==> config.mk <==
export PLATFORM = ihp-sg13g2
export DESIGN_NAME = load_store_unit_flat
export DESIGN_NICKNAME = d
export VERILOG_FILES = /design/src/rtl/load_store_unit_if.sv /design/src/rtl/load_store_unit.sv /design/src/flat_wrapper.sv
export SDC_FILE = /design/constraint.sdc
export NUM_CORES = 1
export LEC_CHECK = 0
export CORE_ASPECT_RATIO = 1.2
export CORE_UTILIZATION = 50
export CTS_CLUSTER_SIZE = 7
export DETAILED_ROUTE_END_ITERATION = 8
export DONT_BUFFER_PORTS = 1
export PLACE_DENSITY = 0.76
export SYNTH_ARGS = -nofsm -noshare
export SYNTH_HDL_FRONTEND = slang
export SYNTH_SLANG_ARGS = --single-unit
==> constraint.sdc <==
create_clock -name clk -period 8.6 [get_ports clk]
set_clock_uncertainty 0.15 [all_clocks]
set_input_delay 2.15 -clock clk [delete_from_list [all_inputs] [get_ports clk]]
set_output_delay 2.15 -clock clk [all_outputs]
set_load 0.02 [all_outputs]
==> src/rtl/load_store_unit_if.sv <==
// Data-memory bus between the load/store unit and the data memory.
//   master : LSU side   -- drives mem_req/mem_we/mem_addr/mem_wdata, receives gnt/rvalid/rdata
//   slave  : memory side -- the mirror image
interface load_store_unit_if;
  logic        mem_req;
  logic        mem_we;
  logic [31:0] mem_addr;
  logic [31:0] mem_wdata;
  logic        mem_gnt;
  logic        mem_rvalid;
  logic [31:0] mem_rdata;

  modport master (
    output mem_req,
    output mem_we,
    output mem_addr,
    output mem_wdata,
    input  mem_gnt,
    input  mem_rvalid,
    input  mem_rdata
  );

  modport slave (
    input  mem_req,
    input  mem_we,
    input  mem_addr,
    input  mem_wdata,
    output mem_gnt,
    output mem_rvalid,
    output mem_rdata
  );
endinterface

==> src/rtl/load_store_unit.sv <==
// Load/store unit: turns a datapath memory request into a single word access on the
// data-memory bus, stalling the datapath until the access completes or is aborted.
//
// Ports:
//   clk, reset        clock and asynchronous active-high reset
//   req_valid/req_we  access request from the datapath (1 = store, 0 = load)
//   addr, wdata       byte address and store data, captured when the access starts
//   stall             combinational hold for the datapath/PC while an access is in flight
//   rdata, err        load result and abort flag (err is high for the one DONE cycle)
//   mem               data-memory bus (master side)
//
// Parameter TIMEOUT_CYCLES (1..255): cycles waited in REQ, and again in WAIT_R, before abort.
// Optional macro LSU_ALIGN_CHECK_EN: reject accesses with addr[1:0] != 0 without touching memory.
module load_store_unit #(
  parameter int unsigned TIMEOUT_CYCLES = 15
) (
  input  logic                      clk,
  input  logic                      reset,
  input  logic                      req_valid,
  input  logic                      req_we,
  input  logic [31:0]               addr,
  input  logic [31:0]               wdata,
  output logic                      stall,
  output logic [31:0]               rdata,
  output logic                      err,
  load_store_unit_if.master         mem
);

  typedef enum logic [1:0] {StIdle, StReq, StWaitR, StDone} state_e;

  localparam logic [7:0] CntLast = 8'(TIMEOUT_CYCLES - 1);

  state_e      state_q, state_d;
  logic [7:0]  cnt_q, cnt_d;
  logic        mem_req_q, mem_req_d;
  // mem_we/mem_addr/mem_wdata double as the latched request fields.
  logic        mem_we_q, mem_we_d;
  logic [31:0] mem_addr_q, mem_addr_d;
  logic [31:0] mem_wdata_q, mem_wdata_d;
  logic [31:0] rdata_q, rdata_d;
  logic        err_q, err_d;

  always_comb begin
    state_d     = state_q;
    cnt_d       = cnt_q;
    mem_req_d   = mem_req_q;
    mem_we_d    = mem_we_q;
    mem_addr_d  = mem_addr_q;
    mem_wdata_d = mem_wdata_q;
    rdata_d     = rdata_q;
    err_d       = 1'b0;

    case (state_q)
      StIdle: begin
        if (req_valid) begin
          cnt_d = '0;
`ifdef LSU_ALIGN_CHECK_EN
          if (addr[1:0] != 2'b00) begin
            // Misaligned: abort without a bus access; only loads lose rdata.
            state_d = StDone;
            err_d   = 1'b1;
            if (!req_we) begin
              rdata_d = '0;
            end
          end else
`endif
          begin
            state_d     = StReq;
            mem_req_d   = 1'b1;
            mem_we_d    = req_we;
            mem_addr_d  = addr & 32'hFFFF_FFFC;
            mem_wdata_d = wdata;
          end
        end
      end

      StReq: begin
        if (mem.mem_gnt) begin
          mem_req_d = 1'b0;
          cnt_d     = '0;  // WAIT_R gets its own timeout budget
          state_d   = mem_we_q ? StDone : StWaitR;
        end else if (cnt_q == CntLast) begin
          mem_req_d = 1'b0;
          state_d   = StDone;
          err_d     = 1'b1;
          rdata_d   = '0;
          cnt_d     = '0;
        end else begin
          cnt_d = cnt_q + 8'd1;
        end
      end

      StWaitR: begin
        if (mem.mem_rvalid) begin
          rdata_d = mem.mem_rdata;
          state_d = StDone;
          cnt_d   = '0;
        end else if (cnt_q == CntLast) begin
          state_d = StDone;
          err_d   = 1'b1;
          rdata_d = '0;
          cnt_d   = '0;
        end else begin
          cnt_d = cnt_q + 8'd1;
        end
      end

      StDone: begin
        state_d = StIdle;
      end

      default: begin
        state_d = StIdle;
      end
    endcase
  end

  always_ff @(posedge clk or posedge reset) begin
    if (reset) begin
      state_q     <= StIdle;
      cnt_q       <= '0;
      mem_req_q   <= 1'b0;
      mem_we_q    <= 1'b0;
      mem_addr_q  <= '0;
      mem_wdata_q <= '0;
      rdata_q     <= '0;
      err_q       <= 1'b0;
    end else begin
      state_q     <= state_d;
      cnt_q       <= cnt_d;
      mem_req_q   <= mem_req_d;
      mem_we_q    <= mem_we_d;
      mem_addr_q  <= mem_addr_d;
      mem_wdata_q <= mem_wdata_d;
      rdata_q     <= rdata_d;
      err_q       <= err_d;
    end
  end

  // DONE releases the datapath; outside an access stall is always low.
  assign stall         = req_valid && (state_q != StDone);
  assign rdata         = rdata_q;
  assign err           = err_q;
  assign mem.mem_req   = mem_req_q;
  assign mem.mem_we    = mem_we_q;
  assign mem.mem_addr  = mem_addr_q;
  assign mem.mem_wdata = mem_wdata_q;

endmodule

==> src/flat_wrapper.sv <==
// flat-port wrapper written by rule: the top's interface ports become plain ports
module load_store_unit_flat 
#(
  parameter int unsigned TIMEOUT_CYCLES = 15
)
  (clk, reset, req_valid, req_we, addr, wdata, stall, rdata, err, mem_mem_req, mem_mem_we, mem_mem_addr, mem_mem_wdata, mem_mem_gnt, mem_mem_rvalid, mem_mem_rdata);
  load_store_unit_if mem_i ();
  input  logic clk;
  input  logic reset;
  input  logic req_valid;
  input  logic req_we;
  input  logic [31:0] addr;
  input  logic [31:0] wdata;
  output logic stall;
  output logic [31:0] rdata;
  output logic err;
  output wire logic [$bits(mem_i.mem_req)-1:0] mem_mem_req;
  output wire logic [$bits(mem_i.mem_we)-1:0] mem_mem_we;
  output wire logic [$bits(mem_i.mem_addr)-1:0] mem_mem_addr;
  output wire logic [$bits(mem_i.mem_wdata)-1:0] mem_mem_wdata;
  input wire logic [$bits(mem_i.mem_gnt)-1:0] mem_mem_gnt;
  input wire logic [$bits(mem_i.mem_rvalid)-1:0] mem_mem_rvalid;
  input wire logic [$bits(mem_i.mem_rdata)-1:0] mem_mem_rdata;
  assign mem_mem_req = mem_i.mem_req;
  assign mem_mem_we = mem_i.mem_we;
  assign mem_mem_addr = mem_i.mem_addr;
  assign mem_mem_wdata = mem_i.mem_wdata;
  assign mem_i.mem_gnt = mem_mem_gnt;
  assign mem_i.mem_rvalid = mem_mem_rvalid;
  assign mem_i.mem_rdata = mem_mem_rdata;
  load_store_unit #(.TIMEOUT_CYCLES(TIMEOUT_CYCLES)) u_core (.clk(clk), .reset(reset), .req_valid(req_valid), .req_we(req_we), .addr(addr), .wdata(wdata), .stall(stall), .rdata(rdata), .err(err), .mem(mem_i));
endmodule
==> ihp-sg13g2_excerpts/config.mk <==
# Excerpt of ihp-sg13g2/config.mk
# The design's config.mk overrides what is set with ?=.
export DONT_USE_CELLS += \
sg13g2_lgcp_1 \
sg13g2_sighold \
sg13g2_slgcp_1 \
sg13g2_dfrbp_2
export IO_PLACER_V ?= Metal2
export IO_PLACER_H ?= Metal3
export CORE_MARGIN ?= 17.5
export PLACE_DENSITY ?= 0.65
export MIN_ROUTING_LAYER    ?= Metal2
export MAX_ROUTING_LAYER    ?= Metal5
==> ihp-sg13g2_excerpts/tech.lef <==
# Excerpt of ihp-sg13g2/lef/sg13g2_tech.lef
LAYER Metal1
  TYPE ROUTING ;
  DIRECTION HORIZONTAL ;
  PITCH 0.42 ;
  WIDTH 0.16 ;
END Metal1
LAYER Metal2
  TYPE ROUTING ;
  DIRECTION VERTICAL ;
  PITCH 0.48 ;
  WIDTH 0.20 ;
END Metal2
LAYER Metal3
  TYPE ROUTING ;
  DIRECTION HORIZONTAL ;
  PITCH 0.42 ;
  WIDTH 0.20 ;
END Metal3
LAYER Metal4
  TYPE ROUTING ;
  DIRECTION VERTICAL ;
  PITCH 0.48 ;
  WIDTH 0.20 ;
END Metal4
LAYER Metal5
  TYPE ROUTING ;
  DIRECTION HORIZONTAL ;
  PITCH 0.42 ;
  WIDTH 0.20 ;
END Metal5
# Excerpt of ihp-sg13g2/lef/sg13g2_stdcell.lef
SITE CoreSite
  CLASS CORE ;
  SIZE 0.48 BY 3.78 ;
END CoreSite
==> ihp-sg13g2_excerpts/setRC.tcl <==
# Excerpt of ihp-sg13g2/setRC.tcl
# kohm/um and pF/um, for estimates until the routed wires are extracted.
set_layer_rc -layer Metal2 -resistance 2.53519E-03 -capacitance 1.69121E-04
set_layer_rc -layer Metal3 -resistance 1.54329E-03 -capacitance 1.82832E-04
set_layer_rc -layer Metal4 -resistance 6.31424E-04 -capacitance 1.66454E-04
set_layer_rc -layer Metal5 -resistance 6.84051E-04 -capacitance 8.57431E-05
set_wire_rc -signal -resistance 2.07259E-03 -capacitance 1.73072E-04
set_wire_rc -clock -resistance 2.48603E-03 -capacitance 1.44812E-04
==> ihp-sg13g2_excerpts/cells.lib <==
/* Excerpt of the cell library that the flow read, with its values unchanged. Cells: for some kinds
   of gate, the type with the most instances after synthesis of the first run. It also covers part
   of the worst setup path after layout of the first run. Delay tables are given for some arcs of
   that path, cut to the rows and columns near its slews and loads. Further tables are examples,
   with their first few index points only. Other cells, attributes and tables are omitted. */
/* ihp-sg13g2/lib/sg13g2_stdcell_typ_1p20V_25C.lib */
library (sg13g2_stdcell_typ_1p20V_25C) {
  delay_model : table_lookup;
  capacitive_load_unit (1,pf);
  leakage_power_unit : "1pW";
  time_unit : "1ns";
  voltage_unit : "1V";
  nom_temperature : 25;
  nom_voltage : 1.2;
  operating_conditions (sg13g2_stdcell_typ_1p20V_25C) {
    process : 1;
    temperature : 25;
    voltage : 1.2;
  }
  power_lut_template (POWER_7x7ds1) {
    variable_1 : input_transition_time;
    variable_2 : total_output_net_capacitance;
  }
  lu_table_template (TIMING_DELAY_7x7ds1) {
    variable_1 : input_net_transition;
    variable_2 : total_output_net_capacitance;
  }
  power_lut_template (passive_POWER_7x1ds1) {
    variable_1 : input_transition_time;
  }
  cell (sg13g2_dfrbpq_1) {
    area : 48.9888;
    cell_leakage_power : 510.516;
    pin (Q) {
      direction : "output";
      function : "IQ";
    }
    pin (CLK) {
      direction : "input";
      capacitance : 0.00276968;
      rise_capacitance : 0.00296935;
      fall_capacitance : 0.00253673;
      internal_power () {
        rise_power (passive_POWER_7x1ds1) {
          index_1 ("0.0186, 0.0966, 0.174");
          values ( \
            "0.0110468, 0.0106605, 0.0106869" \
          );
        }
      }
    }
    pin (D) {
      direction : "input";
      capacitance : 0.00141962;
      rise_capacitance : 0.00140953;
      fall_capacitance : 0.00142972;
    }
    pin (RESET_B) {
      direction : "input";
      capacitance : 0.00508666;
      rise_capacitance : 0.00509659;
      fall_capacitance : 0.00507838;
    }
    ff (IQ,IQN) {
      clear : "RESET_B'";
      clocked_on : "CLK";
      next_state : "D";
    }
  }
  cell (sg13g2_inv_1) {
    area : 5.4432;
    cell_leakage_power : 63.0032;
    pin (Y) {
      direction : "output";
      function : "!(A)";
      timing () {
        related_pin : "A";
        timing_sense : negative_unate;
        timing_type : combinational;
        cell_fall (TIMING_DELAY_7x7ds1) {
          index_1 ("0.0186, 0.0966");
          index_2 ("0.001, 0.0234");
          values ( \
            "0.0198838, 0.0721482", \
            "0.0396842, 0.11785" \
          );
        }
      }
    }
    pin (A) {
      direction : "input";
      capacitance : 0.00286745;
      rise_capacitance : 0.0029192;
      fall_capacitance : 0.00281571;
    }
  }
  cell (sg13g2_mux2_1) {
    area : 18.144;
    cell_leakage_power : 246.339;
    pin (X) {
      direction : "output";
      function : "(!S*A0)+(S*A1)";
      internal_power () {
        related_pin : "S";
        rise_power (POWER_7x7ds1) {
          index_1 ("0.0186, 0.0966, 0.174");
          index_2 ("0.001, 0.0234, 0.039");
          values ( \
            "0.00907677, 0.00945737, 0.00948487", \
            "0.00898543, 0.00934673, 0.00940513", \
            "0.00895423, 0.00924473, 0.00930633" \
          );
        }
      }
    }
    pin (A0) {
      direction : "input";
      capacitance : 0.00278055;
      rise_capacitance : 0.00282301;
      fall_capacitance : 0.00273808;
    }
    pin (A1) {
      direction : "input";
      capacitance : 0.00288461;
      rise_capacitance : 0.0029269;
      fall_capacitance : 0.00284232;
    }
    pin (S) {
      direction : "input";
      capacitance : 0.00505031;
      rise_capacitance : 0.00509659;
      fall_capacitance : 0.00500403;
    }
  }
  cell (sg13g2_nand2_1) {
    area : 7.2576;
    cell_leakage_power : 81.2456;
    pin (Y) {
      direction : "output";
      function : "!(A*B)";
    }
    pin (A) {
      direction : "input";
      capacitance : 0.00288593;
      rise_capacitance : 0.00292764;
      fall_capacitance : 0.00284422;
    }
    pin (B) {
      direction : "input";
      capacitance : 0.00297812;
      rise_capacitance : 0.00309603;
      fall_capacitance : 0.0028602;
    }
  }
  cell (sg13g2_nor2_1) {
    area : 7.2576;
    pin (Y) {
      direction : "output";
      function : "!(A+B)";
      timing () {
        related_pin : "A";
        timing_sense : negative_unate;
        timing_type : combinational;
        cell_rise (TIMING_DELAY_7x7ds1) {
          index_1 ("0.0186, 0.0966, 0.174");
          index_2 ("0.0234, 0.039");
          values ( \
            "0.172917, 0.262696", \
            "0.20404, 0.294121", \
            "0.231196, 0.322426" \
          );
        }
      }
    }
    pin (A) {
      direction : "input";
      capacitance : 0.00304068;
      rise_capacitance : 0.00301218;
      fall_capacitance : 0.00306918;
    }
    pin (B) {
      direction : "input";
      capacitance : 0.00291906;
      rise_capacitance : 0.00299277;
      fall_capacitance : 0.00284534;
    }
  }
}
### Use of the excerpt's cells after synthesis of the first run

Cells by type:

| cell type | number | area (um^2) |
|---|---|---|
| dfrbpq_1 | 107 | 5241.8 |
| mux2_1 | 65 | 1179.4 |
| inv_1 | 41 | 223.2 |
| nand2_1 | 40 | 290.3 |
| nor2_1 | 7 | 50.8 |
| other types (24) | 98 | 985.1 |
| all cells | 358 | 7970.6 |

### Slew, load and delay along the final worst setup path of the first run

Extracted parasitics: loads include the wires, and delays are computed at the effective capacitance, not at the whole load.

| launch | value |
|---|---|
| path kind | input to output |
| arrival at the input port | 2.1500 ns |

Arc by arc:

| cell type | pins | edges | wire delay to the input (ns) | input slew (ns) | output load (pF) | cell delay (ns) | arrival at the output (ns) |
|---|---|---|---|---|---|---|---|
| inv_1 | A->Y | rise->fall | 0.0002 | 0.0003 | 0.0133 | 0.0405 | 2.1906 |
| nor2_1 | A->Y | fall->rise | 0.0001 | 0.0417 | 0.0243 | 0.1870 | 2.3777 |

| end of the path | value |
|---|---|
| arrival time | 2.3782 ns |
| data required time | 6.3000 ns |
| path slack | 3.9218 ns |

==> flow_summary.toml, run 1 <==
[global_route]
antenna_found_initial = 0
first_global_vias = 2753
grt_pass1_wl_mm = 22.26
grt_max_degree = 17
grt-ovfl-total = 0
track_usage_pct = 7.733

[timing]
tightest_slew_ns = 0.3730
drv_fanout = 1
fmax_ghz = 0.2138
period_share_pct = 54.40
hold_violations = 0
rsz0062_at_grt = "no"
slew-limit-headroom_pct = 85.12
finalCriticalPeriod_ns = 4.678
hold_slack_ns = 0.1830
drv_slew = 0
setup_viol = 0
setup_tns_ns = 0
setup_slack_ns = 3.922

[final_layout]
drive_gt1_share_pct = 5.276
mostFrequentLayoutCells = "107 x dfrbpq_1, 65 x mux2_1, 46 x inv_1"
n_fill_cell = 809
regArea_um2 = 5242
multiInputGateArea_um2 = 2304
nets = 497
num_antenna_cells = 0
final_util_pct = 54.17
final_cells = 398
area_growth_pct = 6.101
fin_area_um2 = 8457
layout_commonest_cell = "dfrbpq_1"

[die]
io_pins = 202
die_area_um2 = 26040
dieWidth_um = 150.3
initial_core_util_pct = 51.06
die_height_um = 173.3
fp-row-count = 36
taps = 0
core-area_um2 = 15610

[logic_synthesis]
netlist_instances = 358
syn_area_um2 = 7971
syn_area_per_cell_um2 = 22.26
ys_seq_elements = 107
ys_warn_count = 1
synth_cell_types = 29
ys_seq_area_share_pct = 65.76
ys.flop_type = "dfrbpq_1"

[worst_setup_path]
reg2reg_setup_slack_ns = 6.40
path_delay_family = "simple AND/OR/NAND/NOR gates"
rr_endpoint = "u_core.mem.mem_wdata[17]$_DFFE_PP0P_"
worst_r2r_startpoint = "u_core.state_q[1]$_DFFE_PP0P_"
crit_buf_inv = 1
critPathLaunchType = "primary input"
cp.arrival_ns = 2.38
worstSetupPathType = "primary input to primary output"
slowest_delay_ns = 0.19
critical_path.endpoint_type = "primary output"
worstPathCellList = "inv_1 > nor2_1"
crit_fanout = 3
cpMaxStageDelayCell = "nor2_1"
critical_path_required_ns = 6.30
r2r_cells = 7

[pwr]
swShare_pct = 26.15
p_int_mw = 1.266
p_switching_uw = 448.6
p_per_area_nw_per_um2 = 202.8
vdd_drop_max_uv = 1741
finalPower_mw = 1.715
seqPwrFrac_pct = 70.9
power_frac_clock_pct = 14.8
combPwrFrac_pct = 14.3
leakage_nw = 497.4

[clocking]
cts_tree = "done"
cts_setup_buffers = 0
insertion_delay_ns = 0.34
cts_root_buffer = "buf_4"
numCtsBuffers = 17
postCtsHoldBufs = 0
clk_pin_slew_ns = 0.04
htreeDepth = 4
cts.sinks = 107
clock_path_buffers = 2
ctsResizeCount = 0

[place]
dpl.cell_count = 376
dpl_cell_area_um2 = 8038
dp_hpwl_mm = 12.35
numPortBuffers = 0
place_congestion = 0.5465
place_ws_ns = 3.916

[route]
drtIter0Drc = 174
routedWlPerCell_um = 37.38
wl_mm = 14.88
dr.pass1.iters = 4
postRouteAntennaNets = 0
viasPerCell = 6.714
vias = 2672
remaining_drc_errors = 0

[hold_path]
holdPathEnd = "u_core.cnt_q[3]$_DFFE_PP0P_"
hold_path.class = "flop to flop"
hold_start = "u_core.cnt_q[3]$_DFFE_PP0P_"
hold_depth = 2

[flow_run]
cap_violations = 0

[outcome]
violations = "max-fanout violations"
outcome = "finished with violations"
-- cell families (layout without fill, tap and decap cells) --
kind of cell / count (synthesis) / after routing / share of synthesized area, %
AND/OR/NAND/NOR: 77 / 77 / 8.286
multiplexers: 65 / 65 / 14.80
buffers and inverters: 59 / 98 / 5.236
flip-flops: 107 / 107 / 65.76
other: 1 / 2 / 0.09105
AO/OA/AOI/OAI: 49 / 49 / 5.827
-- final cells by class --
class / count / share of cell area (%)
sequential: 107 / 61.98
tie: 2 / 0.1716
inverter: 41 / 2.639
multi-input combinational: 191 / 27.25
timing repair buffer: 35 / 3.004
clock inverter: 5 / 0.3218
clock buffer: 17 / 4.634
-- metal layers --
layer,track usage [%],wire length [um],share of wire [%],up-vias
Metal1,-,-,-,1352
Metal2,20.61,8488,57,1267
Metal3,11.08,6075,41,53
Metal4,0.1181,312,2.1,0
Metal5,0,0,0,-
-- cell usage after synthesis, types with 2 or more instances --
cell type / instances / share of area [%]
a22oi_1: 2 / 0.27
nor2_1: 7 / 0.64
or2_1: 2 / 0.23
a21o_1: 3 / 0.48
and4_1: 2 / 0.36
o21ai_1: 39 / 4.4
inv_1: 41 / 2.8
nor2b_1: 2 / 0.23
nor2b_2: 2 / 0.32
dfrbpq_1: 107 / 66
nand2_1: 40 / 3.6
a21oi_1: 4 / 0.46
nor3_1: 3 / 0.34
or4_1: 2 / 0.36
buf_8: 3 / 0.89
nand4_1: 2 / 0.27
mux2_1: 65 / 15
nand3_1: 3 / 0.34
buf_1: 7 / 0.64
and2_1: 6 / 0.68
buf_2: 8 / 0.91
-- power groups by stage --
stage | combinational (mW) | clock, mW | sequential [mW]
final | 0.246 | 0.254 | 1.22
after global routing | 0.274 | 0.277 | 1.24
after CTS | 0.247 | 0.261 | 1.22
after detailed placement | 0.245 | 0 | 1.23
after global placement | 0.236 | 0 | 1.23
after floorplan | 0.213 | 0 | 1.17
-- worst max-delay path by stage --
stage	start	endpoint	slack (ns)	cells after the start
global route	req_valid	stall	3.88	2
finish	req_valid	stall	3.92	2
global placement	req_valid	stall	3.93	2
CTS	req_valid	stall	3.91	2
detailed placement	req_valid	stall	3.92	2
floorplan	req_valid	stall	3.96	2
-- registers in the layout, indices dropped and copies added (netlist names) --
signal,flops
u_core.rdata,32
u_core.cnt_q,8
u_core.mem.mem_addr,30
u_core.mem.mem_req,1
u_core.state_q,2
u_core.mem.mem_wdata,32
u_core.mem.mem_we,1
u_core.err,1
(Power assumes the default switching activity.)
==> run 2: changes to the inputs <==
Settings changed: ABC_AREA set to 1, PLACE_DENSITY 0.76 to 0.78.
Clock period 8.6 ns to 3.81 ns, I/O delays scaled along.
==> flow_summary.toml, run 2 <==
[clocking]
numCtsBuffers = 17
postCtsHoldBufs = 0
cts_root_buffer = "buf_4"
htreeDepth = 4
clk_pin_slew_ns = 0.04
insertion_delay_ns = 0.33
ctsResizeCount = 0
cts_tree = "done"
clock_path_buffers = 2
cts_setup_buffers = 0
cts.sinks = 107

[timing]
drv_fanout = 1
period_share_pct = 59.54
setup_viol = 0
finalCriticalPeriod_ns = 2.269
setup_tns_ns = 0
tightest_slew_ns = 0.2336
rsz0062_at_grt = "no"
slew-limit-headroom_pct = 90.68
hold_violations = 0
fmax_ghz = 0.4408
drv_slew = 0

[global_route]
grt-ovfl-total = 0
track_usage_pct = 8.102
grt_max_degree = 17
antenna_found_initial = 0
first_global_vias = 2858
grt_pass1_wl_mm = 23.26

[logic_synthesis]
ys_warn_count = 1
ys_seq_elements = 107
post-synth-top-area-cell = "dfrbpq_1"
syn_area_per_cell_um2 = 21.68
ys.flop_type = "dfrbpq_1"
yosys-top-cells-count = "107 x dfrbpq_1, 93 x nand2_1, 62 x mux2_1"
syn_area_um2 = 8196
ys_seq_area_share_pct = 63.96
synth.most_common_cell = "dfrbpq_1"
netlist_instances = 378
synth_top_area_share_pct = 63.96
ys_top_cells_by_area = "dfrbpq_1 64%, mux2_1 14%, nand2_1 8.2%, nand3_1 3.8%, buf_8 2.9%"
synth_cell_types = 24

[final_layout]
num_antenna_cells = 0
layout_commonest_cell = "dfrbpq_1"
drive_gt1_share_pct = 6.840
nets = 523
fin_area_um2 = 8593
mostFrequentLayoutCells = "107 x dfrbpq_1, 93 x nand2_1, 62 x mux2_1"
area_growth_pct = 4.848

[worst_setup_path]
r2r_cells = 9
path_delay_family = "simple AND/OR/NAND/NOR gates"
endpoint = "stall"
cpMaxStageDelayCell = "nor2_1"
crit_buf_inv = 1
worstSetupPathType = "primary input to primary output"
crit_path_start = "req_valid"
worst-path-stages = 2
critical_path_required_ns = 2.71
slowest_delay_ns = 0.18
crit_fanout = 2
critical_path.endpoint_type = "primary output"
critPathLaunchType = "primary input"
cp.arrival_ns = 1.17
rr_endpoint = "u_core.rdata[7]$_DFFE_PP0P_"
reg2reg_setup_slack_ns = 2.17
worstPathCellList = "inv_1 > nor2_1"
worst_r2r_startpoint = "u_core.state_q[0]$_DFFE_PP0P_"

[route]
routedWlPerCell_um = 37.09
remaining_drc_errors = 0
dr_wl_metal4_um = 61
dr_wl_metal3_mm = 7.301
wl_mm = 15.73
top_layer = "Metal4"
viasPerCell = 6.302
vias = 2672
postRouteAntennaNets = 0
wl_metal2_mm = 8.363
drtIter0Drc = 104
dr.pass1.iters = 4

[hold_path]
hold_path.class = "flop to flop"

[pwr]
leakage_nw = 505.8
p_per_area_nw_per_um2 = 452.2
vdd_drop_max_uv = 7299

[die]
die_area_um2 = 26620
dieWidth_um = 151.9
taps = 0
die_height_um = 175.3
core-area_um2 = 15810
initial_core_util_pct = 51.85
fp-row-count = 36
io_pins = 202

[place]
numPortBuffers = 0
dp_hpwl_mm = 13.01
place_congestion = 0.6159
dpl_cell_area_um2 = 8174

[outcome]
violations = "max-fanout violations"
outcome = "finished with violations"

[flow_run]
cap_violations = 0
[run 2: changes by cell type in the layout (fill, tap and decap cells not counted), moves of 4 or more]
cell | before | now
nand3_1 | 3 | 34
nand2_2 | 0 | 4
nor2_1 | 7 | 13
buf_1 | 35 | 41
nand2_1 | 40 | 93
o21ai_1 | 39 | 5
inv_1 | 46 | 26
and2_1 | 6 | 0
[run 2: power breakdown]
part | switching [mW] | internal (mW) | total [mW]
registers | 0.535 | 2.22 | 2.75
logic | 0.243 | 0.316 | 0.559
clock network | 0.253 | 0.321 | 0.574
total | 1.03 | 2.85 | 3.89
[run 2: worst min path at each step]
stage                                      from                           to  slack (ns)  depth (start not counted)
floorplan           u_core.cnt_q[7]$_DFFE_PP0P_  u_core.cnt_q[7]$_DFFE_PP0P_        0.14                          2
global placement    u_core.cnt_q[4]$_DFFE_PP0P_  u_core.cnt_q[4]$_DFFE_PP0P_        0.16                          2
detailed placement  u_core.cnt_q[6]$_DFFE_PP0P_  u_core.cnt_q[6]$_DFFE_PP0P_        0.17                          2
CTS                 u_core.cnt_q[6]$_DFFE_PP0P_  u_core.cnt_q[6]$_DFFE_PP0P_        0.18                          2
global route        u_core.cnt_q[6]$_DFFE_PP0P_  u_core.cnt_q[6]$_DFFE_PP0P_        0.20                          2
finish              u_core.cnt_q[6]$_DFFE_PP0P_  u_core.cnt_q[6]$_DFFE_PP0P_        0.18                          2
[run 2: cell families (layout without fill, tap and decap cells)]
group	Yosys count	after routing	synth area share, %
flops	107	107	63.96
simple gates	152	152	14.68
buf+inv	42	87	5.734
compound gates	11	11	1.284
mux	62	62	13.73
other cells	1	2	0.08855
xor+xnor	3	3	0.5313
[run 2: through the flow]
stage / total power, mW / util [%] / hold WS (ns) / setup WS (ns) / std cells
floorplan: 3.172 / - / 0.1407 / 0.6611 / 379
global placement: 3.308 / 51.71 / 0.1554 / 1.533 / 402
detailed placement: 3.346 / 51.71 / 0.1663 / 1.532 / 402
CTS: 3.925 / 54.36 / 0.1774 / 1.532 / 424
global route: 4.056 / 54.36 / 0.1982 / 1.516 / 424
finish: 3.886 / 54.36 / 0.1757 / 1.541 / 424
[run 2: worst reg2reg max path, delay by kind of cell (launching register included)]
| family | cells | stage delay (ns) |
|---|---|---|
| simple gates | 4 | 0.32 |
| flops | 1 | 0.23 |
| buf+inv | 5 | 0.83 |
[run 2: cell type report]
cell class	instances	area [um^2]
clock buffers	17	391.9
clock inverters	5	27.22
fillers	815	7214
inverters	24	143.3
multi-input cells	228	2477
flip-flops and latches	107	5242
tie cells	2	14.52
repair buffers	41	297.6
[run 2: per-layer routing]
metal	global-route usage [%]	up-vias
Metal1	-	1414
Metal2	19.76	1244
Metal3	13.41	14
Metal4	0	0
Metal5	0	-
==> run 3: changes to the inputs <==
Settings changed: ABC_AREA 1 to 0, PLACE_DENSITY 0.78 to 0.76.
Clock period 3.81 ns to 2.25 ns, I/O delays scaled along.
==> flow_summary.toml, run 3 (synthesis gave the netlist of run 1 again) <==
[global_route]
grt_pass1_wl_mm = 22.60
antenna_found_initial = 0
grt-ovfl-total = 0
grt-busiest-layer = "Metal2"
track_usage_pct = 7.927
first_global_vias = 2856
grt_max_degree = 17
grt_use_metal3_pct = 11.05
gr-usage-metal2_pct = 21.41
use_metal4_pct = 0.2193

[timing]
rsz0062_at_grt = "no"
finalCriticalPeriod_ns = 1.588
drv_fanout = 1
hold_violations = 0
setup_viol = 0
fmax_ghz = 0.6298
period_share_pct = 70.57
tightest_slew_ns = 0.2466
slew-limit-headroom_pct = 90.17
drv_slew = 0
setup_tns_ns = 0
hold_slack_ns = 0.1696

[clocking]
clk_pin_slew_ns = 0.04
clock_path_buffers = 2
cts_setup_buffers = 0
postCtsHoldBufs = 0
cts.sinks = 107
numCtsBuffers = 17
insertion_delay_ns = 0.33
cts_tree = "done"
ctsResizeCount = 0
cts_root_buffer = "buf_4"
htreeDepth = 4

[route]
dr.pass1.iters = 4
wl_mm = 15.11
drtIter0Drc = 120
remaining_drc_errors = 0
dr_wl_metal3_mm = 6.131
wl_metal2_mm = 8.546
viasPerCell = 6.700
postRouteAntennaNets = 0
vias = 2727
dr_wl_metal4_um = 436
routedWlPerCell_um = 37.14

[place]
dpl.cell_count = 385
dp_hpwl_mm = 12.55
place_congestion = 0.5456
numPortBuffers = 0

[final_layout]
nets = 506
mostFrequentLayoutCells = "107 x dfrbpq_1, 65 x mux2_1, 45 x inv_1"
drive_gt1_share_pct = 6.634
final_cells = 407
area_growth_pct = 7.421
num_antenna_cells = 0
n_fill_cell = 793
layout_commonest_cell = "dfrbpq_1"

[worst_setup_path]
critPathLaunchType = "flop"
cp.arrival_ns = 0.88
reg2reg_setup_slack_ns = 0.73
crit_fanout = 7
critical_path_required_ns = 1.54
worstSetupPathType = "flop to primary output"
critical_path.endpoint_type = "primary output"

[die]
fp-row-count = 36
initial_core_util_pct = 51.06
die_height_um = 173.3
io_pins = 202
dieWidth_um = 150.3
taps = 0
core-area_um2 = 15610
die_area_um2 = 26040

[pwr]
leakage_nw = 495.1
p_per_area_nw_per_um2 = 769.1
vdd_drop_max_uv = 9642

[hold_path]
hold_path.class = "primary input to flop"

[outcome]
violations = "max-fanout violations"
outcome = "finished with violations"

[flow_run]
cap_violations = 0
==> run 3: worst max-delay path, stage by stage, from the launching register on <==
cell and delay [ns]:
dfrbpq_1 0.23, and2_1 0.12, nor2_1 0.19
==> run 3: final cells by class <==
class | instances | area, um^2 | share of cell area, %
sequential | 107 | 5242 | 61.22
multi-input combinational | 191 | 2304 | 26.91
clock buffer | 17 | 391.9 | 4.577
timing repair buffer | 44 | 357.4 | 4.175
inverter | 41 | 225.0 | 2.628
clock inverter | 5 | 27.22 | 0.3179
tie | 2 | 14.52 | 0.1695
==> run 3: metal layers <==
layer   share of wire (%)  vias to the layer above
Metal2                 57                     1306
Metal4                2.9                        0
Metal5                  0                        -
Metal1                  -                     1369
Metal3                 41                       52
==> run 3: final timing paths <==
| check | start | end | depth (start not counted) |
|---|---|---|---|
| worst max register to register | u_core.state_q[0]$_DFFE_PP0P_ | u_core.mem.mem_wdata[1]$_DFFE_PP0P_ | 6 |
| worst min-delay path | mem_mem_rdata[19] | u_core.rdata[19]$_DFFE_PP0P_ | 2 |
| worst min register to register | u_core.cnt_q[3]$_DFFE_PP0P_ | u_core.cnt_q[3]$_DFFE_PP0P_ | 2 |
| max in group asynchronous | reset | u_core.mem.mem_addr[8]$_DFFE_PP0P_ | 4 |
| worst max-delay path | u_core.state_q[1]$_DFFE_PP0P_ | stall | 2 |
| min in group asynchronous | reset | u_core.mem.mem_wdata[27]$_DFFE_PP0P_ | 1 |
==> run 3: stage by stage <==
stage | instance area [um^2] | util [%] | setup slack [ns] | total power, mW
after detailed placement | 8143 | 52.16 | 0.3984 | 5.664
after floorplan | 7980 | - | 0.3929 | 5.283
after global routing | 8562 | 54.85 | 0.5773 | 6.868
after CTS | 8562 | 54.85 | 0.6398 | 6.646
after global placement | 8136 | 52.12 | 0.4269 | 5.612
final | 8562 | 54.85 | 0.6622 | 6.585
==> run 3: report_power, final <==
group          internal [mW]  switching, mW
registers               3.74          0.910
logic                  0.580          0.382
clock network          0.543          0.430
total                   4.86           1.72
